===== src/rtl/rtdc_gen2.sv =====
// rtdc_gen2: parametrised 24 h real-time clock with seven-segment display, time load and alarm
module rtdc_gen2 #(
  parameter int CLK_DIV = 50_000_000,
  parameter bit SEG_ACTIVE_LOW = 1'b0
) (
  input  logic       clk,
  input  logic       rst,
  input  logic       mode_12h,
  input  logic       set_en,
  input  logic [4:0] set_hr,
  input  logic [5:0] set_min,
  input  logic [5:0] set_sec,
  input  logic       alarm_en,
  input  logic [4:0] alarm_hr,
  input  logic [5:0] alarm_min,
  output logic [6:0] HRM,
  output logic [6:0] HRL,
  output logic [6:0] MIN_M,
  output logic [6:0] MIN_L,
  output logic [6:0] SEC_M,
  output logic [6:0] SEC_L,
  output logic       pm,
  output logic       sec_tick,
  output logic       alarm_hit,
  output logic       set_err
);
  localparam int PW = CLK_DIV > 1 ? $clog2(CLK_DIV) : 1;
  localparam logic [PW-1:0] PMAX = PW'(CLK_DIV - 1);
  logic [PW-1:0] pre;
  logic [4:0] hr, hr_n, hd;
  logic [5:0] mn, mn_n, sc, sc_n;
  logic set_ok, load, tick, adv, sc_w, mn_w, al_m;
  function automatic logic [6:0] seg7(input logic [3:0] d);
    logic [6:0] s;
    case (d)
      4'd0: s = 7'h3F;
      4'd1: s = 7'h06;
      4'd2: s = 7'h5B;
      4'd3: s = 7'h4F;
      4'd4: s = 7'h66;
      4'd5: s = 7'h6D;
      4'd6: s = 7'h7D;
      4'd7: s = 7'h07;
      4'd8: s = 7'h7F;
      4'd9: s = 7'h6F;
      default: s = 7'h00;
    endcase
    return s ^ {7{SEG_ACTIVE_LOW}};
  endfunction
  always_comb begin
    set_ok = set_hr <= 5'd23 && set_min <= 6'd59 && set_sec <= 6'd59;
    load = set_en && set_ok;
    tick = pre == PMAX;
    adv = tick && !load;
    sc_w = sc == 6'd59;
    mn_w = mn == 6'd59;
    sc_n = sc_w ? 6'd0 : sc + 6'd1;
    mn_n = !sc_w ? mn : mn_w ? 6'd0 : mn + 6'd1;
    hr_n = !(sc_w && mn_w) ? hr : hr == 5'd23 ? 5'd0 : hr + 5'd1;
    // out-of-range alarm fields can never equal a legal next time
    al_m = alarm_en && sc_n == 6'd0 && mn_n == alarm_min && hr_n == alarm_hr;
    hd = !mode_12h ? hr : hr == 5'd0 ? 5'd12 : hr > 5'd12 ? hr - 5'd12 : hr;
  end
  always_ff @(posedge clk or negedge rst) begin
    if (!rst) begin
      pre <= '0;
      hr <= '0;
      mn <= '0;
      sc <= '0;
      sec_tick <= 1'b0;
      alarm_hit <= 1'b0;
      set_err <= 1'b0;
    end else begin
      pre <= load || tick ? '0 : pre + PW'(1);
      if (load) begin
        hr <= set_hr;
        mn <= set_min;
        sc <= set_sec;
      end else if (tick) begin
        hr <= hr_n;
        mn <= mn_n;
        sc <= sc_n;
      end
      sec_tick <= adv;
      alarm_hit <= adv && al_m;
      set_err <= set_en && !set_ok;
    end
  end
  assign HRM = seg7(4'(hd / 5'd10));
  assign HRL = seg7(4'(hd % 5'd10));
  assign MIN_M = seg7(4'(mn / 6'd10));
  assign MIN_L = seg7(4'(mn % 6'd10));
  assign SEC_M = seg7(4'(sc / 6'd10));
  assign SEC_L = seg7(4'(sc % 6'd10));
  assign pm = hr >= 5'd12;
endmodule


===== config.mk =====
export PLATFORM = ihp-sg13g2
export DESIGN_NAME = rtdc_gen2
export DESIGN_NICKNAME = d
export VERILOG_FILES = /design/src/rtl/rtdc_gen2.sv
export SDC_FILE = /design/constraint.sdc
export NUM_CORES = 1
export LEC_CHECK = 0
export BUFFER_PORTS_ARGS = -buffer_cell sg13g2_buf_2
export CORE_ASPECT_RATIO = 0.5
export CORE_MARGIN = 18
export CORE_UTILIZATION = 55
export CTS_CLUSTER_SIZE = 5
export DETAILED_ROUTE_END_ITERATION = 8
export PLACE_DENSITY = 0.87
export SYNTH_ARGS = -nofsm -noshare
export SYNTH_HDL_FRONTEND = slang
export SYNTH_SLANG_ARGS = --single-unit
export TNS_END_PERCENT = 10

===== constraint.sdc =====
create_clock -name clk -period 3.8 [get_ports clk]
set_clock_uncertainty 0.1 [all_clocks]
set_input_delay 0.57 -clock clk [delete_from_list [all_inputs] [get_ports clk]]
set_output_delay 0.57 -clock clk [all_outputs]
set_load 0.02 [all_outputs]

Yosys cells after proc, flatten, opt, wreduce, memory -nomap -nowiden
Memories as Yosys holds them, arrays and structs flattened. Index checks and enable logic that the tools add are counted.

Input port bits: 33. Bits in read-only memories: 672. Memories kept: 6. Output and inout port bits: 46. Register bits: 46. Logic and storage cells: 66.

Multiplexer cells: 15. Reductions and logical operators: 16. Equal/unequal tests: 6. Divide/modulo/power cells: 6. Add/sub/neg operators: 5. Magnitude comparators: 5.

Memory list: (name not given) (words 16, bits a word 7, read ports 1, clocked after memory_dff 0, write ports 0, RTL line 35) `case (d)`; (name not given) (words 16, bits a word 7, read ports 1, clocked after memory_dff 0, write ports 0, RTL line 35); (name not given) (words 16, bits a word 7, read ports 1, clocked after memory_dff 0, write ports 0, RTL line 35); (name not given) (words 16, bits a word 7, read ports 1, clocked after memory_dff 0, write ports 0, RTL line 35); (name not given) (words 16, bits a word 7, read ports 1, clocked after memory_dff 0, write ports 0, RTL line 35); (name not given) (words 16, bits a word 7, read ports 1, clocked after memory_dff 0, write ports 0, RTL line 35).

Operators by type and width (count): $mux W6 (7); $mux W5 (7); $add A26 B1 Y26 const B (1); $eq A26 B26 Y1 const B (1); $mux W26 (1); $add A6 B1 Y6 const B (2); $div A6 B4 Y6 const B (2); $eq A6 B6 Y1 const B (2); $le A6 B6 Y1 const B (2); $mod A6 B4 Y6 const B (2); $logic_and A1 B1 Y1 (10); $eq A6 B6 Y1 (1); $logic_not A6 Y1 (1); $add A5 B1 Y5 const B (1); $div A5 B4 Y5 const B (1); $eq A5 B5 Y1 (1); $eq A5 B5 Y1 const B (1); $ge A5 B4 Y1 const B (1); $gt A5 B4 Y1 const B (1); $le A5 B5 Y1 const B (1); $logic_not A5 Y1 (1); $mod A5 B4 Y5 const B (1); $sub A5 B4 Y5 const B (1); $logic_not A1 Y1 (2); other kinds (2) (2).

Longest topological paths before layout
Gate-level depths: netlist (run 1).

Word-level depth: 7. Depth in mapped cells: 10.

Worst setup path after synthesis (run 1)
Ideal clock, no wire load.

Path type: input-to-output. From: input port mode_12h. To: output port HRM[3]. Stages on the path: 6. Data arrival time: 1.419 ns. Slack: 1.711 ns. Cell sequence: buf_1 -> nor2b_1 -> a21o_1 -> a21oi_1 -> or2_1 -> buf_1.

Longest elaborated chain between the ends: 3.

Ends and longest elaborated chain: start: declaration (RTL line 8) `input logic mode_12h,`; $mux W5 (RTL line 62) `hd = !mode_12h ? hr : hr == 5'd0 ? 5'd12 : hr > 5'd12 ? hr - 5'd12 : hr;`; $div A5 B4 Y5 (RTL line 89) `assign HRM = seg7(4'(hd / 5'd10));`; $mem_v2 Z16 W7; end: declaration (RTL line 16) `output logic [6:0] HRM,`.

Every way passes these cells.

Worst setup path in the final report (run 1)
From: input port mode_12h. To: output port HRL[3].

Longest elaborated chain between the ends: 3.

Ends and longest elaborated chain: $mux W5 (RTL line 62); $mod A5 B4 Y5 (RTL line 90) `assign HRL = seg7(4'(hd % 5'd10));`; $mem_v2 Z16 W7; end: declaration (RTL line 17) `output logic [6:0] HRL,`.

Every way passes these cells.

==> impl_metrics.tcl, run 1 <==
set metrics [dict create \
    critPathMaxStageDelay_ns 0.17 \
    arrival_ns 1.73 \
    finish.utilization_pct 61.6 \
    grt_pass1_wl_um 29700 \
    die_x_um 212 \
    startpoint "mode_12h" \
    grt_overflow_total 0 \
    drv_slew 0 \
    reg2reg_from "sc[3]" \
    ys_ff_latch 46 \
    portBuffers 77 \
    cts_htree_levels 3 \
    pin_count 79 \
    reg2regPathDepth 7 \
    rsz0062_at_grt "no" \
    crit_required_ns 3.13 \
    reg2reg_slack_ns 1.82 \
    ys_seq_area_share_pct 26.5 \
    dieHeight_um 124 \
    start_util_pct 55.9 \
    rows 23 \
    irDropWorstVdd_mv 5.74 \
    clock_latency_ns 0.17 \
    tap-cell-count 0 \
    area_growth_syn_to_layout_pct 10.3 \
    setup_viol 0 \
    fmax_ghz 0.416 \
    vias_per_cell 6.57 \
    post-route-period-util_pct 63.3 \
    cts_tree "done" \
    grt_pass1_vias 5031 \
    crit_path_end_kind "output port" \
    netlist_area_mm2 0.00851 \
    route.metal4.wl_um 914 \
    track_usage_pct 9.08 \
    nets 819 \
    antenna_found_initial 0 \
    ctsResizeCount 0 \
    die-area_mm2 0.0263 \
    maxCapViolCount 0 \
    cpMostUsedCell "buf_1" \
    hpwl_um 14500 \
    p_per_area_mw_per_mm2 182 \
    r2r_end "alarm_hit" \
    hold_buffers 0 \
    cts_buffers 9 \
    min_period_ns 2.40 \
    routabilityCongestion 0.490 \
    dr.pass1.iters 5 \
    cts_root_buf "buf_8" \
    routed.top_layer "Metal4" \
    hp-start "pre[0]" \
    final_layout_size_suffix_gt1_share_pct 11.3 \
    wl_per_cell_um 23.1 \
    drc 0 \
    drtIter0Drc 392 \
    setup_tns_ns 0 \
    synthCells 692 \
    routedLengthmetal2_um 9520 \
    core-area_mm2 0.0152 \
    worstMarginPinSlew_ns 0.494 \
    hp-class "reg2reg" \
    drv_fanout 0 \
    via_count 5165 \
    power_leakage_nw 408 \
    critPathLaunchType "input pin" \
    slew_headroom_pct 80.3 \
    hold-path-cell-count 1 \
    status "finished, final reports clean" \
    cp_max_fo 7 \
    ant_nets 0 \
    dr_wl_metal3_um 7730 \
    worstPathCellList "buf_2 > buf_1 > buf_1 > buf_1 > or2_1 > o21ai_1 > a221oi_1 > mux2_1 > buf_2" \
    antennaDiodeCount 0 \
    worstSetupPathType "in2out" \
    finalHoldViolCount 0 \
    cts.path.max_buffers 2 \
    grt_max_degree 9 \
    postCtsSetupBuffers 0 \
    clk_pin_slew_ns 0.03 \
    postSynthNetCount 725 \
    cts.sinks 46 \
    wirelength_um 18200 \
    ys_types 33 \
    avgSynthCellArea_um2 12.3 \
    ys_warn_count 1 \
    worstHoldEndpoint "pre[0]" \
    cp_slowest_cell "buf_1" \
]
-- flip-flops by register name (all words and copies together), names as in the netlist --
register / count
sc: 6
pre: 26
set_err: 1
alarm_hit: 1
mn: 6
hr: 5
sec_tick: 1
-- final cells by class --
class                   instances  area, um^2
clock buffers                   9         212
clock inverters                 2        10.9
fillers                       843        5850
inverters                      23         125
multi-input cells             556        5550
flip-flops and latches         46        2250
tie cells                       1        7.26
repair buffers                149        1220
-- per-stage QoR --
stage          hold WS [ns]  worst slack, ns  cell area [um^2]  total power [W]  std cells
2_1_floorplan         0.199             1.71              8510          0.00122        692
3_3_place_gp          0.213             1.47              9160          0.00139        775
3_5_place_dp          0.216             1.42              9160          0.00141        775
4_1_cts               0.237             1.41              9380          0.00170        786
5_1_grt               0.261             1.25              9380          0.00180        786
6_report              0.235             1.40              9380          0.00170        786
-- Yosys cell counts, drive strengths merged --
| cell type | n | area share, % |
|---|---|---|
| and2 | 14 | 1.5 |
| a221oi | 19 | 3.2 |
| nand4 | 16 | 2.0 |
| or4 | 2 | 0.34 |
| nand3 | 32 | 3.4 |
| xnor2 | 33 | 5.6 |
| nand2b | 17 | 1.8 |
| xor2 | 22 | 3.8 |
| nor2b | 14 | 1.5 |
| a21oi | 53 | 5.7 |
| nor4 | 12 | 1.5 |
| dfrbpq | 46 | 26 |
| nor2 | 109 | 9.3 |
| nand3b | 4 | 0.60 |
| mux2 | 23 | 4.9 |
| a22oi | 23 | 2.9 |
| nor3 | 28 | 3.1 |
| nand2 | 58 | 4.9 |
| tiehi | 1 | 0.085 |
| buf | 66 | 6.7 |
| a21o | 5 | 0.75 |
| and4 | 4 | 0.68 |
| or2 | 7 | 0.75 |
| o21ai | 54 | 5.8 |
| or3 | 2 | 0.30 |
| and3 | 5 | 0.75 |
| inv | 23 | 1.5 |
-- cells by family after synthesis --
| family | synth area share, % |
|---|---|
| flops | 26.5 |
| buf+inv | 8.19 |
| mux | 4.91 |
| xor+xnor | 9.38 |
| other cells | 0.0853 |
| simple gates | 32.6 |
| compound gates | 18.3 |
-- per-layer routing --
layer,track usage (%),up-vias
Metal4,0.153,0
Metal3,13.7,209
Metal2,23.6,2339
Metal1,-,2617
Metal5,0,-
-- critical path: cells and delay by family --
family,cells,cell delay (ns)
muxes,1,0.14
AOI/OAI and AO/OA,2,0.24
and+or+nand+nor,1,0.13
buffers and inverters,5,0.65
-- report_power, final --
group	internal, W	total [W]	switching, W
clock	0.000175	0.000293	0.000117
combinational	0.000260	0.000676	0.000416
sequential	0.000698	0.000736	0.0000371
-- worst max-delay path by stage --
stage                  end  slack, ns  cells after the start
finish              HRL[3]       1.40                      9
global route        HRL[3]       1.25                      9
CTS                 HRL[3]       1.41                      9
detailed placement  HRL[3]       1.42                      9
global placement    HRL[3]       1.47                      9
floorplan           HRM[3]       1.71                      6
-- layout by cell type (no fill, tap or decap) --
cell type and n:
a21o_1 5, a21oi_1 53, a221oi_1 19, a22oi_1 23
and2_1 14, and3_1 5, and4_1 4, buf_1 72
buf_2 77, buf_8 9, dfrbpq_1 46, inv_1 25
mux2_1 23, nand2_1 58, nand2b_1 17, nand3_1 32
nand3b_1 4, nand4_1 16, nor2_1 108, nor2_2 1
nor2b_1 13, nor2b_2 1, nor3_1 27, nor3_2 1
nor4_1 12, o21ai_1 54, or2_1 7, or3_1 2
or4_1 2, tiehi 1, xnor2_1 33, xor2_1 22
(Power assumes the default switching activity.)
==> inputs of run 2 (changes only) <==
- ABC_AREA: default -> 1
- CORE_UTILIZATION: 55 -> 51
- PLACE_DENSITY: 0.87 -> 0.89
- clock period: 3.8 -> 2.2 ns (I/O delays scaled with it)
==> impl_metrics.tcl, run 2 <==
set metrics [dict create \
    status "finished with violations" \
    violations "setup timing" \
    drv_slew 0 \
    nets 678 \
    clk_pin_slew_ns 0.03 \
    cp_slowest_cell "dfrbpq_2" \
    hp-class "reg2reg" \
    final_layout_size_suffix_gt1_share_pct 24.3 \
    crit_required_ns 1.77 \
    hpwl_um 9980 \
    critPathLaunchType "register" \
    ant_nets 0 \
    tap-cell-count 0 \
    postLayoutCellArea_mm2 0.00754 \
    track_usage_pct 8.25 \
    post-route-period-util_pct 103 \
    maxCapViolCount 0 \
    postSynthNetCount 527 \
    pin_count 79 \
    drtIter0Drc 259 \
    cts_buffers 9 \
    setup_viol 6 \
    synth-main-ff-cell "dfrbpq_1" \
    slew_headroom_pct 84.6 \
    worstMarginPinSlew_ns 0.387 \
    largestRegisters "pre: 26 flops, mn: 6 flops, sc: 6 flops" \
    vias_per_cell 5.93 \
    holdWs_ns 0.191 \
    antenna_found_initial 0 \
    worstSetupPathType "reg2out" \
    synth.most_common_cell "inv_1" \
    largest_reg_flops 26 \
    cts.path.max_buffers 2 \
    worstPathCellList "nand2_2 > inv_2 > o21ai_1 > nand2_1 > nand2_2 > nand2b_1 > buf_2 > nand2_2 > a22oi_1 > nand2_2 > nand3_1 > xnor2_1 > buf_1 > buf_2 > nand2_1 > nand3_1 > buf_2" \
    synthCells 494 \
    dr.pass1.iters 4 \
    clock_latency_ns 0.17 \
    die_x_um 189 \
    cts.sinks 46 \
    cts_root_buf "buf_8" \
    core-area_mm2 0.0110 \
    rsz0062_at_grt "yes" \
    synthTopCellsByArea "dfrbpq_1, nand2_1, inv_1" \
    synth_common_cells "inv_1, nand2_1, nor2_1" \
    dieHeight_um 112 \
    grt_max_degree 9 \
    cts_tree "done" \
    fmax_ghz 0.443 \
    drc 0 \
    hold_buffers 0 \
    finalHoldViolCount 0 \
    critPathMaxStageDelay_ns 0.20 \
    netlist_area_mm2 0.00597 \
    p_per_area_mw_per_mm2 413 \
    antennaDiodeCount 0 \
    wirelength_um 14100 \
    regMostFlops "pre" \
    rows 19 \
    finalWorstSetupSlack_ns -0.0566 \
    area_growth_syn_to_layout_pct 26.3 \
    irDropWorstVdd_mv 9.52 \
    ys_warn_count 1 \
    drv_fanout 0 \
    grt_pass1_wl_um 20900 \
    min_period_ns 2.26 \
    power_leakage_nw 263 \
    critical_path_buf_inv_count 5 \
    cts_htree_levels 3 \
    crit_path_end_kind "output port" \
    cp_max_fo 5 \
    portBuffers 77 \
    ys_types 30 \
    start_util_pct 54.4 \
    avgSynthCellArea_um2 12.1 \
    most-common-layout-cells "buf_2, inv_1, buf_1" \
    cpMostUsedCell "nand2_2" \
    routabilityCongestion 0.500 \
    grt_overflow_total 0 \
    yosys.area.top_type "dfrbpq_1" \
    die-area_mm2 0.0213 \
    layout_commonest_cell "buf_2" \
    critPathTopFamily "simple AND/OR/NAND/NOR gates" \
    dpl_cell_area_mm2 0.00674 \
    via_count 3827 \
    grt_pass1_vias 3443 \
    ys_seq_area_share_pct 37.8 \
    yosysTopAreaCellShare_pct 37.8 \
    wl_per_cell_um 21.9 \
    arrival_ns 1.83 \
    ys_ff_latch 46 \
]
[run 2: cell families (layout without fill, tap and decap cells)]
| kind of cell | Yosys count | count (layout) | synth area share (%) |
|---|---|---|---|
| simple gates | 249 | 249 | 35.1 |
| other cells | 1 | 1 | 0.122 |
| flops | 46 | 46 | 37.8 |
| buf+inv | 99 | 250 | 9.67 |
| compound gates | 81 | 81 | 13.0 |
| xor+xnor | 18 | 18 | 4.38 |
[run 2: layout make-up]
type                            count  area, um^2
Fill cell                         517        3430
Multi-Input combinational cell    348        3280
Sequential cell                    46        2270
Timing Repair Buffer              155        1290
Inverter                           84         468
Clock buffer                        9         212
Clock inverter                      2        10.9
Tie cell                            1        7.26
[run 2: per-layer routing]
layer / routed length (um) / track usage [%] / share of wire, %
Metal2: 7820 / 22.9 / 55
Metal3: 5350 / 11.5 / 38
Metal4: 928 / 0.241 / 6.6
Metal5: 0 / 0 / 0
[run 2: metrics by stage]
step           setup TNS (ns)  setup slack (ns)  util [%]  instances  total power (W)
2_1_floorplan               0            0.0316         -        494          0.00197
3_3_place_gp                0            0.0913      61.4        581          0.00233
3_5_place_dp           -0.116           -0.0334      61.4        581          0.00235
4_1_cts                     0           0.00168      65.9        621          0.00296
5_1_grt                 -2.56            -0.182      68.8        645          0.00328
6_report               -0.203           -0.0566      68.8        645          0.00311
[run 2: final timing paths]
kind                            slack, ns  cells after the start   endpoint   start
min in group asynchronous            0.30                      1    pre[14]     rst
max in group asynchronous            1.17                      3      mn[3]     rst
worst min register to register       0.19                      1     pre[0]  pre[0]
worst max register to register       0.10                     15  alarm_hit   sc[5]
worst min-delay path                 0.19                      1     pre[0]  pre[0]
worst max-delay path                -0.06                     17   SEC_L[0]   sc[5]
[run 2: repair_timing]
action / 4_1_cts / 5_1_grt
setup buffers: 29 / 29
gates resized for setup: 16 / 38
endpoints found under the setup margin: 22 / 31
pin swaps: 11 / 25
[run 2: report_power, final]
part           switching [W]  total [W]  internal (W)
Sequential         0.0000490    0.00126       0.00121
Combinational       0.000809    0.00135      0.000538
Clock               0.000204   0.000507      0.000303
==> inputs of run 3 (changes only) <==
- CTS_CLUSTER_SIZE: 5 -> 4
- RECOVER_POWER: default -> 100
==> impl_metrics.tcl, run 3 (synthesis gave the netlist of run 2 again) <==
set metrics [dict create \
    post-route-period-util_pct 102 \
    reg2regPathDepth 15 \
    track_usage_pct 8.25 \
    layout_commonest_cell "inv_1" \
    drtIter0Drc 270 \
    p_per_area_mw_per_mm2 413 \
    dr_wl_metal3_um 5360 \
    clk_pin_slew_ns 0.03 \
    critPathLaunchType "register" \
    n_fill_cell 521 \
    fmax_ghz 0.444 \
    ant_nets 0 \
    nets 678 \
    clock_latency_ns 0.17 \
    drv_slew 0 \
    grt_pass1_wl_um 20900 \
    most-common-layout-cells "inv_1, buf_2, buf_1" \
    power_leakage_nw 262 \
    pin_count 79 \
    cp_max_fo 5 \
    start_util_pct 54.4 \
    rows 19 \
    die_x_um 189 \
    slew_headroom_pct 84.5 \
    largest_reg_flops 26 \
    cts_htree_levels 3 \
    crit_required_ns 1.77 \
    cts.sinks 46 \
    worstMarginPinSlew_ns 0.388 \
    setup_viol 6 \
    multiInputGateArea_mm2 0.00328 \
    maxCapViolCount 0 \
    wirelength_um 14100 \
    route.metal4.wl_um 970 \
    wl_per_cell_um 21.8 \
    rsz0062_at_grt "yes" \
    drv_fanout 0 \
    cts_tree "done" \
    power_frac_comb_pct 43.3 \
    final-seq-area_mm2 0.00227 \
    p_seq_share_pct 40.5 \
    largestRegisters "pre: 26 flops, mn: 6 flops, sc: 6 flops" \
    grt_pass1_vias 3443 \
    hp-class "reg2reg" \
    reg2reg_from "sc[5]" \
    grt_overflow_total 0 \
    startpoint "sc[5]" \
    p_sw_share_pct 34.1 \
    dr.pass1.iters 4 \
    crit_path_end_kind "output port" \
    finalWorstSetupSlack_ns -0.0524 \
    violations "setup timing" \
    netSwitchingPower_w 0.00106 \
    final_layout_size_suffix_gt1_share_pct 23.6 \
    antennaDiodeCount 0 \
    routabilityCongestion 0.500 \
    hpwl_um 9980 \
    worstSetupPathType "reg2out" \
    routedLengthmetal2_um 7760 \
    cts_buffers 9 \
    min_period_ns 2.25 \
    vias_per_cell 5.94 \
    r2r_end "alarm_hit" \
    cts_root_buf "buf_8" \
    regMostFlops "pre" \
    drc 0 \
    hold_buffers 0 \
    portBuffers 77 \
    area_growth_syn_to_layout_pct 26.2 \
    p_int_w 0.00205 \
    finish.utilization_pct 68.7 \
    irDropWorstVdd_mv 9.52 \
    core-area_mm2 0.0110 \
    dieHeight_um 112 \
    via_count 3834 \
    placed_cells_incl_taps 581 \
    grt_max_degree 9 \
    antenna_found_initial 0 \
    p_clk_share_pct 16.3 \
    arrival_ns 1.82 \
    worstSetupEndpoint "SEC_L[0]" \
    tap-cell-count 0 \
    die-area_mm2 0.0213 \
    finalHoldViolCount 0 \
    fin_cells 645 \
    status "finished with violations" \
    reg2reg_slack_ns 0.11 \
    cts.path.max_buffers 2 \
]
==> run 3: cell count changes in the layout (fill, tap and decap cells not counted) <==
| cell | change |
|---|---|
| buf_1 | +5 |
| buf_2 | -5 |
==> run 3: worst min path at each step <==
stage	from	to	slack, ns	cells past startpoint
after floorplan	pre[0]	pre[0]	0.16	1
after global placement	pre[0]	pre[0]	0.17	1
after detailed placement	pre[0]	pre[0]	0.17	1
after CTS	pre[0]	pre[0]	0.19	1
after global routing	set_en	set_err	0.20	3
final	pre[0]	pre[0]	0.19	1
==> run 3: area by class of cell <==
cell class | instances | share of cell area [%]
clock inverters | 2 | 0.145
flip-flops and latches | 46 | 30.1
clock buffers | 9 | 2.82
inverters | 84 | 6.22
repair buffers | 155 | 17.1
multi-input cells | 348 | 43.5
tie cells | 1 | 0.0964
==> run 3: stage by stage <==
step / instance area, um^2 / setup TNS, ns / total power [W] / hold WS (ns) / worst slack (ns)
6_report: 7530 / -0.183 / 0.00311 / 0.192 / -0.0524
5_1_grt: 7530 / -2.56 / 0.00328 / 0.196 / -0.182
4_1_cts: 7220 / 0 / 0.00296 / 0.191 / 0.00168
3_5_place_dp: 6740 / -0.116 / 0.00235 / 0.174 / -0.0334
3_3_place_gp: 6740 / 0 / 0.00233 / 0.168 / 0.0913
2_1_floorplan: 5970 / 0 / 0.00197 / 0.158 / 0.0316
==> run 3: power by group through the flow <==
stage	logic (W)	registers, W	clock network (W)
after floorplan	0.000729	0.00124	0
after global placement	0.00108	0.00125	0
after detailed placement	0.00110	0.00126	0
after CTS	0.00119	0.00125	0.000511
after global routing	0.00147	0.00126	0.000546
final	0.00135	0.00126	0.000506
==> run 3: repair_timing <==
action	4_1_cts	5_1_grt
hold endpoints to repair	0	0
resized for setup	16	38
pin swaps	11	25
setup buffers	29	29
setup endpoints to repair	22	31
==> run 3: worst max-delay path, stage by stage, from the launching register on <==
cell and delay, ns:
dfrbpq_2 0.20, nand2_2 0.05, inv_2 0.03, o21ai_1 0.11, nand2_1 0.11, nand2_2 0.06, nand2b_1 0.10, buf_2 0.10
nand2_2 0.03, a22oi_1 0.09, nand2_2 0.07, nand3_1 0.13, xnor2_1 0.17, buf_1 0.10, buf_2 0.08, nand2_1 0.04
nand3_1 0.08, buf_2 0.11
==> run 3: routing by layer <==
metal	share of wire (%)	GRT usage, %	vias up
Metal4	6.9	0.241	2
Metal5	0	0	-
Metal2	55	22.9	1700
Metal3	38	11.5	186
Metal1	-	-	1946
